--- config.mk ---
export PLATFORM = ihp-sg13g2
export DESIGN_NAME = program_loader_flat
export DESIGN_NICKNAME = d
export VERILOG_FILES = /design/src/rtl/program_loader_if.sv /design/src/rtl/program_loader.sv /design/src/flat_wrapper.sv
export SDC_FILE = /design/constraint.sdc
export NUM_CORES = 1
export LEC_CHECK = 0
export BUFFER_PORTS_ARGS = -buffer_cell sg13g2_buf_2
export CAP_MARGIN = 10
export CORE_AREA = 24 24 218 221
export DETAILED_ROUTE_END_ITERATION = 10
export DIE_AREA = 0 0 242 245
export SLEW_MARGIN = 25
export SYNTH_ARGS = -nofsm -noshare
export SYNTH_HDL_FRONTEND = slang
export SYNTH_SLANG_ARGS = --single-unit
--- constraint.sdc ---
create_clock -name clk -period 2.06 [get_ports clk]
set_input_delay 0.309 -clock clk [delete_from_list [all_inputs] [get_ports clk]]
set_output_delay 0.309 -clock clk [all_outputs]
set_load 0.1 [all_outputs]
--- src/rtl/program_loader_if.sv ---
// Byte stream from the host plus the instruction-memory preload port.
// master = host side (byte source and preload sink), slave = the loader.
interface program_loader_if;
  logic        in_valid;
  logic [7:0]  in_data;
  logic        in_ready;
  logic        pre_ld;
  logic [31:0] pre_A;
  logic [31:0] pre_data;

  modport master (
    output in_valid, in_data,
    input  in_ready, pre_ld, pre_A, pre_data
  );

  modport slave (
    input  in_valid, in_data,
    output in_ready, pre_ld, pre_A, pre_data
  );
endinterface

--- src/rtl/program_loader.sv ---
// Serial boot loader: takes a little-endian word count followed by
// little-endian data words and writes them into instruction memory through
// its preload port, holding the CPU in reset while loading.
module program_loader #(
  parameter int unsigned N         = 256,
  parameter int unsigned BASE_ADDR = 0
) (
  input  logic               clk,
  input  logic               rst_n,
  input  logic               start,
  program_loader_if.slave    bus,
  output logic               cpu_hold,
  output logic               done,
  output logic               err
);

  localparam logic [31:0] MAX_W = 32'((N - BASE_ADDR) / 4);

  typedef enum logic [2:0] {
    ST_IDLE, ST_LEN, ST_DATA, ST_SETUP, ST_STROBE, ST_DONE, ST_ERR
  } state_t;

  state_t      state, state_next;
  logic [1:0]  bc;         // byte lane within the current 32-bit word
  logic [31:0] wi;         // index of the word being loaded
  logic [31:0] w_len;      // word count from the header
  logic [31:0] asm_word;   // data word under assembly
  logic [31:0] pre_a_q;
  logic [31:0] pre_data_q;
  logic        done_q;

  logic        idle_like;
  logic        start_accept;
  logic        fire;
  logic        last_byte;
  logic [31:0] len_word;

  assign idle_like    = (state == ST_IDLE) || (state == ST_DONE) || (state == ST_ERR);
  assign start_accept = idle_like && start;
  assign fire         = bus.in_valid && bus.in_ready;
  assign last_byte    = fire && (bc == 2'd3);
  // Header value including the byte arriving on this edge.
  assign len_word     = {bus.in_data, w_len[23:0]};

  // Outputs decoded from state only, so in_valid never reaches an output.
  assign bus.in_ready = (state == ST_LEN) || (state == ST_DATA);
  assign bus.pre_ld   = (state == ST_STROBE);
  assign bus.pre_A    = pre_a_q;
  assign bus.pre_data = pre_data_q;
  assign cpu_hold     = (state == ST_LEN) || (state == ST_DATA) ||
                        (state == ST_SETUP) || (state == ST_STROBE);
  assign err          = (state == ST_ERR);
  assign done         = done_q;

  // State register.
  always_ff @(posedge clk or negedge rst_n) begin
    // NOTE: sequential state uses non-blocking assignment so every register
    // samples pre-edge values regardless of block ordering.
    if (!rst_n) state <= ST_IDLE;
    else        state <= state_next;
  end

  // Next-state selection.
  always_comb begin
    // NOTE: default first so no path through the case leaves state_next
    // unassigned, which would infer a latch.
    state_next = state;
    unique case (state)
      ST_IDLE, ST_DONE, ST_ERR: if (start) state_next = ST_LEN;
      ST_LEN: begin
        if (last_byte) begin
          if (len_word == 32'd0)       state_next = ST_DONE;
          else if (len_word > MAX_W)   state_next = ST_ERR;
          else                         state_next = ST_DATA;
        end
      end
      ST_DATA:   if (last_byte) state_next = ST_SETUP;
      ST_SETUP:  state_next = ST_STROBE;
      ST_STROBE: state_next = (wi + 32'd1 == w_len) ? ST_DONE : ST_DATA;
      default:   state_next = ST_IDLE;
    endcase
  end

  // Byte assembly, word index and preload address/data registers.
  always_ff @(posedge clk or negedge rst_n) begin
    if (!rst_n) begin
      bc         <= 2'd0;
      wi         <= 32'd0;
      w_len      <= 32'd0;
      asm_word   <= 32'd0;
      pre_a_q    <= 32'd0;
      pre_data_q <= 32'd0;
    end else begin
      if (start_accept) begin
        bc <= 2'd0;
        wi <= 32'd0;
      end
      if (fire) begin
        bc <= bc + 2'd1;
        if (state == ST_LEN) w_len[{bc, 3'b000} +: 8]    <= bus.in_data;
        else                 asm_word[{bc, 3'b000} +: 8] <= bus.in_data;
      end
      // Address and data move only when entering SETUP, so they are stable
      // for a full cycle before the level-sensitive strobe.
      if ((state == ST_DATA) && last_byte) begin
        pre_data_q <= {bus.in_data, asm_word[23:0]};
        pre_a_q    <= 32'(BASE_ADDR) + {wi[29:0], 2'b00};
      end
      if (state == ST_STROBE) wi <= wi + 32'd1;
    end
  end

  // One-cycle done pulse on entry to DONE.
  always_ff @(posedge clk or negedge rst_n) begin
    if (!rst_n) done_q <= 1'b0;
    else        done_q <= (state_next == ST_DONE) && (state != ST_DONE);
  end

endmodule

--- src/flat_wrapper.sv ---
// flat-port wrapper written by rule: the top's interface ports become plain ports
module program_loader_flat 
#(
  parameter int unsigned N         = 256,
  parameter int unsigned BASE_ADDR = 0
)
  (clk, rst_n, start, cpu_hold, done, err, bus_in_valid, bus_in_data, bus_in_ready, bus_pre_ld, bus_pre_A, bus_pre_data);
  program_loader_if bus_i ();
  input  logic clk;
  input  logic rst_n;
  input  logic start;
  output logic cpu_hold;
  output logic done;
  output logic err;
  input wire logic [$bits(bus_i.in_valid)-1:0] bus_in_valid;
  input wire logic [$bits(bus_i.in_data)-1:0] bus_in_data;
  output wire logic [$bits(bus_i.in_ready)-1:0] bus_in_ready;
  output wire logic [$bits(bus_i.pre_ld)-1:0] bus_pre_ld;
  output wire logic [$bits(bus_i.pre_A)-1:0] bus_pre_A;
  output wire logic [$bits(bus_i.pre_data)-1:0] bus_pre_data;
  assign bus_i.in_valid = bus_in_valid;
  assign bus_i.in_data = bus_in_data;
  assign bus_in_ready = bus_i.in_ready;
  assign bus_pre_ld = bus_i.pre_ld;
  assign bus_pre_A = bus_i.pre_A;
  assign bus_pre_data = bus_i.pre_data;
  program_loader #(.N(N), .BASE_ADDR(BASE_ADDR)) u_core (.clk(clk), .rst_n(rst_n), .start(start), .bus(bus_i), .cpu_hold(cpu_hold), .done(done), .err(err));
endmodule
=== Yosys cells after proc, flatten, opt, wreduce, memory -nomap -nowiden ===
Cells that the tools add are included.

* Register bits after elaboration: 164
* Logic and storage cells: 55
* Bits of input ports: 12

* Multiplexer cells: 13
* Shift operators: 2
* Bitwise logic cells: 1
* Equality and inequality tests: 10
* Add/sub/neg operators: 3
* Reduce and logical (&&, ||, !) cells: 17
* Magnitude comparators: 1

{| class="wikitable"
|+ Operator list
! kind !! number
|-
| $bwmux 32 || 2
|-
| $mux 32 || 2
|-
| $add 32x1->32 const B || 1
|-
| $eq 32x32->1 || 1
|-
| $gt 32x7->1 const B || 1
|-
| $logic_not 32->1 || 1
|-
| $shift 8x7->32 const A || 1
|-
| $shiftx 8x7->32 || 1
|-
| $mux 3 || 6
|-
| $pmux 3 s5 || 1
|-
| $eq 3x3->1 const B || 4
|-
| $neg 5->7 || 1
|-
| $eq 3x2->1 const B || 2
|-
| $logic_and 1x1->1 || 5
|-
| $logic_or 1x1->1 || 5
|-
| $mux 2 || 2
|-
| $reduce_and 2->1 || 2
|-
| $reduce_bool 2->1 || 2
|-
| $eq 3x1->1 const B || 1
|-
| $logic_not 3->1 || 1
|-
| $ne 3x3->1 const B || 1
|-
| $reduce_or 3->1 || 1
|-
| $add 2x1->2 const B || 1
|-
| $eq 2x2->1 const B || 1
|-
| $not 1->1 || 1
|}

=== Depth between registers and ports, before layout ===
Gate-level depths: netlist (run 1).

* Word-level depth: 8
* Gate-level depth with buffers: 11

=== Worst setup path before layout (run 1) ===
No wires, ideal clock.

* Path type: reg2reg
* From: register u_core.wi[13]
* To: register u_core.state[2]
* Setup slack: 0.328 ns
* Stages on the path, launching flop included: 11
* Arrival: 1.616 ns
* Library setup time: 0.116 ns
* Period minus slack after synthesis: 1.732 ns
* Cells stage by stage: dfrbpq_1 -> buf_8 -> nand4_1 -> nor4_2 -> and4_1 -> buf_8 -> mux2_2 -> o21ai_1 -> or4_1 -> nor4_2 -> or2_1

* Word-level cells in the longest chain between the ends: 4

{| class="wikitable"
|+ RTL lines
! what !! line !! text
|-
| start: declaration || program_loader.sv:25 || <nowiki>logic [31:0] wi;</nowiki>
|-
| start signal: assignment || program_loader.sv:109 || <nowiki>if (state == ST_STROBE) wi <= wi + 32'd1;</nowiki>
|-
| $add 32x1->32 || program_loader.sv:79 || <nowiki>ST_STROBE: state_next = (wi + 32'd1 == w_len) ? ST_DONE : ST_DATA;</nowiki>
|-
| $eq 32x32->1 || program_loader.sv:79 ||
|-
| $mux 3 || program_loader.sv:79 ||
|-
| $pmux 3 s5 || program_loader.sv:68 || <nowiki>unique case (state)</nowiki>
|-
| via u_core.state_next[2] || program_loader.sv:23 || <nowiki>state_t state, state_next;</nowiki>
|-
| end signal: assignment || program_loader.sv:60 || <nowiki>else state <= state_next;</nowiki>
|-
| end: declaration || program_loader.sv:23 ||
|}

The timed path passes the listed nets, and every way through them passes these cells.
A chain may end at the register's enable or synchronous reset.

=== Final worst setup path (run 1) ===
* From: register u_core.wi[2]
* To: register u_core.done_q (netlist: u_core.done)

* Word-level cells in the longest chain between the ends: 6

{| class="wikitable"
|+ RTL lines
! what !! line !! text
|-
| $add 32x1->32 || program_loader.sv:79 ||
|-
| $eq 32x32->1 || program_loader.sv:79 ||
|-
| $mux 3 || program_loader.sv:79 ||
|-
| $pmux 3 s5 || program_loader.sv:68 ||
|-
| $eq 3x3->1 || program_loader.sv:116 || <nowiki>else done_q <= (state_next == ST_DONE) && (state != ST_DONE);</nowiki>
|-
| $logic_and 1x1->1 || program_loader.sv:116 ||
|-
| end signal: assignment || program_loader.sv:116 ||
|-
| end: declaration || program_loader.sv:30 || <nowiki>logic done_q;</nowiki>
|}

No other way between the ends.

==> results of run 1 <==
==> synth_stat cells (all sizes together) <==
cell type  count  area share
nand3         29       0.018
nand3b         4      0.0035
and4           7      0.0072
nor2b         12      0.0075
xor2          14       0.014
a21o          12       0.011
inv           15      0.0057
nand2         47       0.024
buf           68       0.055
dfrbpq       156        0.53
nand2b        15      0.0094
nor4          19       0.017
and3           3      0.0026
xnor2         19       0.019
o21ai         57       0.036
and2           7      0.0044
or3            3      0.0026
a221oi         3      0.0030
or2            7      0.0044
or4            1      0.0010
tielo          1     0.00050
a21oi         21       0.013
nand4         22       0.017
a22oi          4      0.0030
nor2          40       0.020
mux2         126        0.16
nor3          19       0.012
==> cell type report <==
cell class / count / area (um2)
tie: 2 / 14.5
clock inverter: 4 / 21.8
multi-input combinational: 491 / 5890
timing repair buffer: 172 / 1430
fill: 2131 / 20800
clock buffer: 49 / 1500
sequential: 156 / 7640
inverter: 15 / 81.6
==> cells in the final DEF (no fill, tap or decap), types with 2 or more instances in the layout <==
| master | netlist | final |
|---|---|---|
| sg13g2_a221oi_1 | 3 | 3 |
| sg13g2_nand3_1 | 29 | 29 |
| sg13g2_inv_1 | 15 | 19 |
| sg13g2_or3_1 | 3 | 3 |
| sg13g2_buf_16 | 0 | 16 |
| sg13g2_nand3b_1 | 4 | 4 |
| sg13g2_nand4_1 | 22 | 22 |
| sg13g2_nor4_2 | 3 | 3 |
| sg13g2_nand2b_1 | 15 | 15 |
| sg13g2_xnor2_1 | 19 | 19 |
| sg13g2_buf_1 | 40 | 84 |
| sg13g2_a21o_1 | 12 | 12 |
| sg13g2_nand2_1 | 45 | 45 |
| sg13g2_dfrbpq_1 | 156 | 156 |
| sg13g2_nor2_1 | 40 | 40 |
| sg13g2_a21oi_1 | 21 | 21 |
| sg13g2_tielo | 1 | 2 |
| sg13g2_buf_2 | 6 | 85 |
| sg13g2_o21ai_1 | 57 | 57 |
| sg13g2_nor2b_1 | 12 | 12 |
| sg13g2_xor2_1 | 14 | 14 |
| sg13g2_a22oi_1 | 4 | 4 |
| sg13g2_mux2_1 | 124 | 124 |
| sg13g2_buf_4 | 7 | 2 |
| sg13g2_and4_1 | 6 | 6 |
| sg13g2_buf_8 | 15 | 34 |
| sg13g2_nand2_2 | 2 | 2 |
| sg13g2_mux2_2 | 2 | 2 |
| sg13g2_or2_1 | 7 | 7 |
| sg13g2_and2_1 | 7 | 7 |
| sg13g2_nor4_1 | 16 | 16 |
| sg13g2_and3_1 | 3 | 3 |
| sg13g2_nor3_1 | 18 | 18 |
==> power by group <==
group	switching [mW]	internal [mW]	total [mW]
sequential	0.476	5.38	5.85
combinational	2.12	1.08	3.20
clock	1.03	2.31	3.34
total	3.62	8.77	12.4
==> critical path: cells and delay by family, from the launching register on <==
family                 cells  cell delay [ps]
and+or+nand+nor            7             1250
buffers and inverters      2              300
DFF                        1              250
==> routing by layer <==
metal	track usage	part of all wire
Metal4	0	0.029
Metal2	0.143	0.47
Metal3	0.117	0.50
Metal5	0	0
==> worst min path at each step <==
stage	slack, ps	cells after the start	to	from
after floorplan	300	1	u_core.asm_word[0]	u_core.asm_word[0]
after global placement	310	1	u_core.bus.pre_data[3]	u_core.asm_word[3]
after detailed placement	310	1	u_core.bus.pre_data[3]	u_core.asm_word[3]
after CTS	120	3	u_core.bc[1]	bus_in_valid
after global routing	90	3	u_core.bc[1]	bus_in_valid
final	130	3	u_core.bc[1]	bus_in_valid
==> stage by stage <==
stage          hold WS, ps  cells  power [mW]
2_1_floorplan          299    732        8.31
5_1_grt               88.3    889        12.8
3_3_place_gp           308    834        9.07
3_5_place_dp           308    834        9.10
4_1_cts                118    887        12.5
6_report               126    889        12.4
==> cell families after synthesis <==
group / count (synthesis) / share of synthesized area
AOI/OAI and AO/OA: 97 / 0.0657
and+or+nand+nor: 235 / 0.151
other: 1 / 0.000503
xor gates and xnor gates: 33 / 0.0332
muxes: 126 / 0.159
DFF: 156 / 0.530
buffers and inverters: 83 / 0.0611
==> flip-flops by register name, indices dropped and copies added, names as in the netlist <==
signal and count:
u_core.wi 32, u_core.state 3, u_core.bc 2, u_core.bus.pre_data 32, u_core.bus.pre_A 30, u_core.asm_word 24
u_core.w_len 32, u_core.done 1
==> impl_metrics.toml, run 1 <==
[global_route]
gr-total-overflow = 0
largest_net_degree_at_the_start_of_global_routing = 17
grt_antenna_before_repair = 0
grt_first_pass_wirelength_mm = 43.7
grt_pass1_vias = 6090
globalRouteTotalUtil = 0.0646

[cells_and_area]
core_utilization_of_the_finished_layout = 0.444
finish.net_count = 899
synthToLayoutAreaGrowth_pct = 15.0
drive_above_1_share = 0.164
antenna-diode-count = 0
final_cell_area_mm2 = 0.0166

[cts]
clk-insertion-delay-late_ps = 370
h-tree-depth = 5
cts-buffers-inserted = 49
cts_num_sinks = 156
clockRootBuffer = "sg13g2_buf_8"
cts.hold.buffers_added = 0
cts-root-to-sink-buffers = 3
clock_transition_at_path_regs_ps = 30
post-cts-setup-buffer-count = 0
cts-resized-gates = 0
tritoncts_clock_tree = "built"

[detailed_routing]
wl_metal3_mm = 14.4
total_via_count_in_the_routed_design = 5885
dr_wl_metal4_um = 843
dr.pass1.iters = 4
metal2Wirelength_mm = 13.7
postRouteWirelength_mm = 28.9
detail-route-antenna-nets = 0
drt-initial-drc-count = 310
wl_per_cell_um = 32.5
drc_errors = 0
route.detailed.vias_per_inst = 6.62

[flow_run]
maxCapViolations = 0

[critical_path]
cp_data_required_time_ps = 2310
crit_path_end_kind = "flop"
setup.reg_to_reg.worst_slack_ps = 130
arrival_ps = 2180
timing.critical_path.cells = "nand4_1, buf_1, nor3_1, and4_1, buf_1, nor3_1, or4_1, nor4_2, nand2b_1"
regToRegStartpoint = "u_core.wi[2]"
crit_path_start = "u_core.wi[2]"
crit_fanout = 7
crit-reg2reg-capture = "u_core.done"
path_class = "flop to flop"
worstSetupStartpointType = "flop"
max_stage_delay_ps = 260
rr_worst_depth = 9
crit_path_top_delay_cell = "sg13g2_nor3_1"
cp-endpoint = "u_core.done"

[floorplanning]
chipHeight_um = 245
die_width_um = 242
placement_rows = 51
io-pin-count = 81
nWellTaps = 0
floorplan.core_area_mm2 = 0.0374
die-area_mm2 = 0.0593
initial_cell_density_of_the_core = 0.386

[sta]
drv_slew = 0
tightest_slew_ps = 341
skew_ps = 7.41
fmax_mhz = 519
part_of_the_cycle_the_worst_path_needs = 0.936
pins_over_their_fanout_limit = 1
report.final.hold_viol_count = 0
period_needed_ps = 1930
slew_headroom = 0.864
finalWorstSetupSlack_ps = 132
setup_violations_final = 0
tns_ps = 0

[synthesis]
synth.ff_latch_count = 156
synth.yosys.seq_area_share = 0.530
synth_cells = 731
postSynthAreaPerCell_um2 = 19.7
synthesis.yosys.warnings = 1
synth_cell_types = 35
syn-cell-area_mm2 = 0.0144

[outcome]
outcome = "finished with violations"
failed_checks = "fanout limit"

[min_path]
holdCritPathClass = "input pin to flop"

[pwr]
powerDensity_mw_per_mm2 = 747
power_leakage_nw = 1420
irDropWorstVdd_v = 0.00714

[placement]
place_congestion = 0.513
io_buffer_count = 78
placement.setup.worst_slack_ps = 145
placedInstanceArea_mm2 = 0.0151
place_hpwl_mm = 21.9
No activity file was read; power rests on OpenSTA's default activity.
==> run 2, diff against run 1 <==
--- a/config.mk
+++ b/config.mk
@@ -5,11 +5,12 @@
 export SDC_FILE = /design/constraint.sdc
 export NUM_CORES = 1
 export LEC_CHECK = 0
+export ABC_AREA = 1
 export BUFFER_PORTS_ARGS = -buffer_cell sg13g2_buf_2
 export CAP_MARGIN = 10
-export CORE_AREA = 24 24 218 221
+export CORE_AREA = 24 24 208 211
 export DETAILED_ROUTE_END_ITERATION = 10
-export DIE_AREA = 0 0 242 245
+export DIE_AREA = 0 0 232 235
 export SLEW_MARGIN = 25
 export SYNTH_ARGS = -nofsm -noshare
 export SYNTH_HDL_FRONTEND = slang
==> run 2 against run 1 <==
  * Sequential share of layout area is 0.97 points higher
  * Fmax down 25%
  * Power fell by 17%
  * Highest routed layer is now Metal5
  * Area after synthesis is 9.8% lower
  * Cell count grew 12%
  * Sequential cell count unchanged
  * Hold slack improved by 110 ps
  * Wire length decreased by 12%
  * Largest cell class unchanged
  * The run ends with fanout limit, setup timing unresolved
  * Clock skew is essentially flat
  * Setup slack got worse by 630 ps
==> impl_metrics.toml, run 2 <==
[synthesis]
synth-compound-area-share = 0.0906
synth_simple_gate_area_share = 0.188
synth_cells = 739
synthMuxAreaShare = 0.0446
post_synth_most_frequent_cells = "sg13g2_nand2_1, sg13g2_dfrbpq_1, sg13g2_o21ai_1"
syn-cell-area_mm2 = 0.0130
yosysTopAreaCellShare = 0.587
synth.ff_latch_count = 156
synth_comb_area_leader = "simple AND/OR/NAND/NOR gates"
synthesis.yosys.warnings = 1
synth_cell_types = 25
postSynthAreaPerCell_um2 = 17.6
yosys-top-cells-area = "sg13g2_dfrbpq_1, sg13g2_nand2_1, sg13g2_o21ai_1"
synth_most_common_cell = "sg13g2_nand2_1"
ys_dominant_reg_cell = "sg13g2_dfrbpq_1"
netlist.top_cell.by_area = "sg13g2_dfrbpq_1"
synth.yosys.seq_area_share = 0.587
synth_xor_area_frac = 0.0424

[min_path]
hold_path.startpoint = "bus_in_valid"
worstHoldPathCells = 3
min_to = "u_core.asm_word[19]"
holdCritPathClass = "input pin to flop"

[critical_path]
crit_fanout = 5
regToRegStartpoint = "u_core.wi[2]"
crit_path_top_delay_cell = "sg13g2_dfrbpq_2"
timing.critical_path.cells = "nand3_1, nor3_2, nand4_1, buf_2, nor3_2, nand4_1, nor3_2, nand4_1, nor3_2, nand4_1, nor3_2, buf_2, buf_1, nand4_1, nand2_2, xnor2_1, nand3_1, nor3_2, a21oi_2, nor2_2"
worstSetupStartpointType = "flop"
crit_path_end_kind = "flop"
cp_data_required_time_ps = 2310
critical_path_buf_inv_count = 3
worst_path_dominant_cell_family = "simple AND/OR/NAND/NOR gates"
max_stage_delay_ps = 190
rr_worst_depth = 20
setup.reg_to_reg.worst_slack_ps = -500
arrival_ps = 2810
crit-reg2reg-capture = "u_core.done"
path_class = "flop to flop"
crit_path_frequent_cell = "sg13g2_nor3_2"

[cts]
clk-insertion-delay-late_ps = 370
cts-buffers-inserted = 49
cts_num_sinks = 156
clockRootBuffer = "sg13g2_buf_8"
tritoncts_clock_tree = "built"
h-tree-depth = 5
cts.hold.buffers_added = 0
cts-root-to-sink-buffers = 3
clock_transition_at_path_regs_ps = 20

[floorplanning]
die_width_um = 232
placement_rows = 48
floorplan.core_area_mm2 = 0.0334
nWellTaps = 0
chipHeight_um = 235
die-area_mm2 = 0.0545
initial_cell_density_of_the_core = 0.390
io-pin-count = 81

[placement]
place_congestion = 0.502
placedInstanceArea_mm2 = 0.0145
io_buffer_count = 78
place_hpwl_mm = 19.1
placement.setup.worst_slack_ps = -550

[cells_and_area]
final_cell_area_mm2 = 0.0163
layout_common_cells = "sg13g2_nand2_1, sg13g2_buf_1, sg13g2_dfrbpq_1, sg13g2_o21ai_1, sg13g2_buf_2"
antenna-diode-count = 0
finish.net_count = 1007
mostFrequentLayoutCell = "sg13g2_nand2_1"
fillers = 1913
drive_above_1_share = 0.180
synthToLayoutAreaGrowth_pct = 25.0

[sta]
rsz_0062_raised_after_global_routing = "yes"
tns_ps = -2650
whs_ps = 233
period_needed_ps = 2560
report.final.hold_viol_count = 0
part_of_the_cycle_the_worst_path_needs = 1.24
tightest_slew_ps = 440
pins_over_their_fanout_limit = 1
fmax_mhz = 391
drv_slew = 0
slew_headroom = 0.824
finalWorstSetupSlack_ps = -498
setup_violations_final = 10
skew_ps = 7.39

[global_route]
grt_first_pass_wirelength_mm = 39.3
globalRouteTotalUtil = 0.0630
largest_net_degree_at_the_start_of_global_routing = 17
gr-total-overflow = 0
grt_pass1_vias = 5873
grt_antenna_before_repair = 0

[pwr]
irDropWorstVdd_v = 0.0225
powerDensity_mw_per_mm2 = 631
power_leakage_nw = 1170
report.power.total_mw = 10.3

[detailed_routing]
wl_per_cell_um = 25.6
dr.pass1.iters = 4
drt-initial-drc-count = 180
total_via_count_in_the_routed_design = 5770
detail-route-antenna-nets = 0
route.detailed.vias_per_inst = 5.78
drc_errors = 0
postRouteWirelength_mm = 25.6

[outcome]
outcome = "finished with violations"
failed_checks = "fanout limit, setup timing"

[flow_run]
maxCapViolations = 0
## run 2: cell types whose count changed in the layout (fill, tap and decap cells not counted), sizes merged, moves of 22 or more
cell,change
nand2,+132
buf,+74
nor2,-22
o21ai,+65
mux2,-94
inv,+35
## run 2: what timing repair did
action	in CTS	in global routing
pin swaps	5	8
gates resized for setup	10	11
setup endpoints to repair	12	13
setup buffers	8	8
## run 2: through the flow
step / util / std cells
floorplan: - / 740
global placement: 0.436 / 932
detailed placement: 0.436 / 932
CTS: 0.485 / 993
global route: 0.487 / 998
finish: 0.487 / 998
## run 2: where the power goes
group	switching [mW]	internal, mW
Clock	1.00	2.31
Combinational	1.13	0.515
Sequential	0.308	4.99
## run 2: worst max-delay path by stage
stage | startpoint | endpoint | slack (ps) | cells past startpoint
after global routing | u_core.wi[1] | u_core.state[2] | -650 | 20
after global placement | u_core.wi[3] | u_core.done | -470 | 22
after detailed placement | u_core.wi[3] | u_core.done | -550 | 21
final | u_core.wi[2] | u_core.done | -500 | 20
after CTS | u_core.wi[2] | u_core.done | -480 | 19
after floorplan | u_core.wi[0] | u_core.done | -590 | 21
## run 2: worst register-to-register path, delay by kind of cell, from the launching register on
kind	cells	stage delay, ps
buf+inv	3	310
xor+xnor	1	100
simple gates	15	1780
compound gates	1	60
flops	1	190
## run 2: per-layer routing
layer   global-route usage  vias to the layer above  wire [um]
Metal1                   -                     3089          -
Metal3               0.114                       86      12600
Metal5                   0                        -         61
Metal2               0.141                     2592      12100
Metal4                   0                        3        845
## run 2: final cells by class
cell class / count / area [um2] / area share
inverters: 50 / 276 / 0.0170
clock inverters: 4 / 21.8 / 0.00134
flip-flops and latches: 156 / 7650 / 0.470
multi-input cells: 491 / 4850 / 0.298
repair buffers: 245 / 1940 / 0.119
clock buffers: 50 / 1510 / 0.0929
tie cells: 2 / 14.5 / 0.000893
## run 2: logic make-up after synthesis
kind of cell | count (synthesis)
and+or+nand+nor | 291
AOI/OAI and AO/OA | 130
DFF | 156
other | 1
muxes | 32
buffers and inverters | 91
xor gates and xnor gates | 38
==> run 3, diff against run 2 <==
--- a/config.mk
+++ b/config.mk
@@ -11,7 +11,7 @@
 export CORE_AREA = 24 24 208 211
 export DETAILED_ROUTE_END_ITERATION = 10
 export DIE_AREA = 0 0 232 235
-export SLEW_MARGIN = 25
+export GPL_TIMING_DRIVEN = 0
 export SYNTH_ARGS = -nofsm -noshare
 export SYNTH_HDL_FRONTEND = slang
 export SYNTH_SLANG_ARGS = --single-unit
==> constraint.sdc (replaced) <==
create_clock -name clk -period 2.67 [get_ports clk]
set_input_delay 0.4005 -clock clk [delete_from_list [all_inputs] [get_ports clk]]
set_output_delay 0.4005 -clock clk [all_outputs]
set_load 0.1 [all_outputs]
==> run 3 against run 2 <==
  * The flow still finishes with violations (fanout limit, setup timing)
  * First-iteration DRC count grew 46%
  * Critical path depth increased by 4
  * Wire length increased by 9.2%
  * Sequential share of layout area rose by 0.41 points
  * Fmax decreased by 8.8%
  * Hold slack improved by 51 ps
  * Register-to-register slack improved by 360 ps
  * Power fell by 23%
  * Sequential cell count stayed put
  * Via count rose by 1.8%
  * Critical path type unchanged
  * Largest power group unchanged
==> impl_metrics.toml, run 3 (synthesized netlist as in run 2, its figures left out) <==
[outcome]
outcome = "finished with violations"
failed_checks = "fanout limit, setup timing"

[global_route]
largest_net_degree_at_the_start_of_global_routing = 17
grt_pass1_vias = 6152
grt_first_pass_wirelength_mm = 42.2
gr-total-overflow = 0
grt_antenna_before_repair = 0
globalRouteTotalUtil = 0.0675

[floorplanning]
initial_cell_density_of_the_core = 0.390
io-pin-count = 81
die-area_mm2 = 0.0545
nWellTaps = 0
chipHeight_um = 235
placement_rows = 48
die_width_um = 232
floorplan.core_area_mm2 = 0.0334

[sta]
setup_violations_final = 3
part_of_the_cycle_the_worst_path_needs = 1.05
report.final.hold_viol_count = 0
tightest_slew_ps = 344
period_needed_ps = 2810
pins_over_their_fanout_limit = 1
drv_slew = 0
fmax_mhz = 356
rsz_0062_raised_after_global_routing = "yes"
skew_ps = 7.47
slew_headroom = 0.863
finalWorstSetupSlack_ps = -136

[detailed_routing]
postRouteWirelength_mm = 27.9
route.detailed.vias_per_inst = 6.02
wl_per_cell_um = 28.6
total_via_count_in_the_routed_design = 5876
dr.pass1.iters = 4
drc_errors = 0
drt-initial-drc-count = 262
detail-route-antenna-nets = 0

[critical_path]
rr_worst_depth = 24
worstSetupStartpointType = "flop"
critical_path_buf_inv_count = 6
crit-reg2reg-capture = "u_core.done"
cp_data_required_time_ps = 2910
crit_path_top_delay_cell = "sg13g2_dfrbpq_2"
crit_path_end_kind = "flop"
crit_fanout = 5
path_class = "flop to flop"
arrival_ps = 3040
timing.critical_path.cells = "nand3_1, buf_2, nor3_2, nand4_1, buf_4, nor3_2, nand4_1, nor3_2, nand4_1, nor3_2, nand4_1, buf_2, nor3_2, buf_8, nand3_1, buf_4, buf_1, nand2_2, nand2b_2, nand2_2, nand3_1, nor3_2, a21oi_2, nor2_2"
crit_path_frequent_cell = "sg13g2_nor3_2"
regToRegStartpoint = "u_core.wi[0]"
worst_path_dominant_cell_family = "simple AND/OR/NAND/NOR gates"
setup.reg_to_reg.worst_slack_ps = -140
max_stage_delay_ps = 200

[cts]
clk-insertion-delay-late_ps = 370
cts-root-to-sink-buffers = 3
cts.hold.buffers_added = 0
cts-buffers-inserted = 49
h-tree-depth = 5
cts_num_sinks = 156
tritoncts_clock_tree = "built"
clockRootBuffer = "sg13g2_buf_8"
clock_transition_at_path_regs_ps = 30

[cells_and_area]
layout_common_cells = "sg13g2_nand2_1, sg13g2_dfrbpq_1, sg13g2_buf_1, sg13g2_o21ai_1, sg13g2_buf_2"
drive_above_1_share = 0.181
core_utilization_of_the_finished_layout = 0.483
mostFrequentLayoutCell = "sg13g2_nand2_1"
antenna-diode-count = 0
finish.net_count = 986
synthToLayoutAreaGrowth_pct = 23.9

[placement]
place_congestion = 0.509
io_buffer_count = 77
placement.setup.worst_slack_ps = -646
place_hpwl_mm = 20.1

[min_path]
holdCritPathClass = "flop to flop"
worstHoldPathCells = 2
hold_path.startpoint = "u_core.bus.pre_A[16]"
min_to = "u_core.bus.pre_A[16]"

[flow_run]
maxCapViolations = 0

[pwr]
power_leakage_nw = 1180
irDropWorstVdd_v = 0.00757
powerDensity_mw_per_mm2 = 492
-- run 3: worst max path at each step --
stage	startpoint	to	slack (ps)	depth (start not counted)
2_1_floorplan	u_core.wi[0]	u_core.done	-10	21
3_3_place_gp	u_core.wi[0]	u_core.done	-590	21
3_5_place_dp	u_core.wi[0]	u_core.done	-650	19
4_1_cts	u_core.wi[2]	u_core.done	-170	21
5_1_grt	u_core.wi[2]	u_core.done	-330	23
6_report	u_core.wi[0]	u_core.done	-140	24
-- run 3: worst register-to-register path: stages, from the launching register on --
cell	delay (ps)
sg13g2_dfrbpq_2	200
sg13g2_nand3_1	110
sg13g2_buf_2	110
sg13g2_nor3_2	90
sg13g2_nand4_1	130
sg13g2_buf_4	110
sg13g2_nor3_2	80
sg13g2_nand4_1	170
sg13g2_nor3_2	130
sg13g2_nand4_1	170
sg13g2_nor3_2	110
sg13g2_nand4_1	120
sg13g2_buf_2	120
sg13g2_nor3_2	100
sg13g2_buf_8	110
sg13g2_nand3_1	100
sg13g2_buf_4	110
sg13g2_buf_1	70
sg13g2_nand2_2	50
sg13g2_nand2b_2	50
sg13g2_nand2_2	40
sg13g2_nand3_1	110
sg13g2_nor3_2	140
sg13g2_a21oi_2	50
sg13g2_nor2_2	90
-- run 3: metal layers --
layer | global-route usage | up-vias | wire length (um)
Metal3 | 0.119 | 125 | 13600
Metal4 | 0 | 0 | 708
Metal5 | 0 | - | 0
Metal1 | - | 3042 | -
Metal2 | 0.154 | 2709 | 13600
-- run 3: layout make-up --
cell class | instances | area, um2
inverters | 50 | 283
repair buffers | 184 | 1520
clock buffers | 49 | 1500
fillers | 1923 | 17200
plain buffers | 40 | 290
clock inverters | 4 | 21.8
multi-input cells | 491 | 4840
tie cells | 2 | 14.5
flip-flops and latches | 156 | 7650
-- run 3: report_power, final --
group          total [mW]  switching, mW  internal (mW)
Sequential           4.07          0.226           3.85
Combinational        1.29          0.897          0.396
Clock                2.57          0.793           1.78
Total                7.94           1.92           6.02
-- run 3: repair_timing --
action	CTS	global route
pin swaps	32	38
endpoints found under the setup margin	10	8
gates resized for setup	17	9
setup buffers	48	12
-- run 3: metrics by stage --
step                      setup TNS [ps]  hold WS, ps  cell area [um2]  cells  total power, mW
after CTS                           -497          289            16000    969             7.95
after global placement             -2900          277            13700    817             5.34
final                               -316          284            16100    976             7.94
after detailed placement           -3500          280            14100    869             5.39
after floorplan                    -10.6          268            13000    740             5.02
after global routing               -1120          298            16100    976             8.22
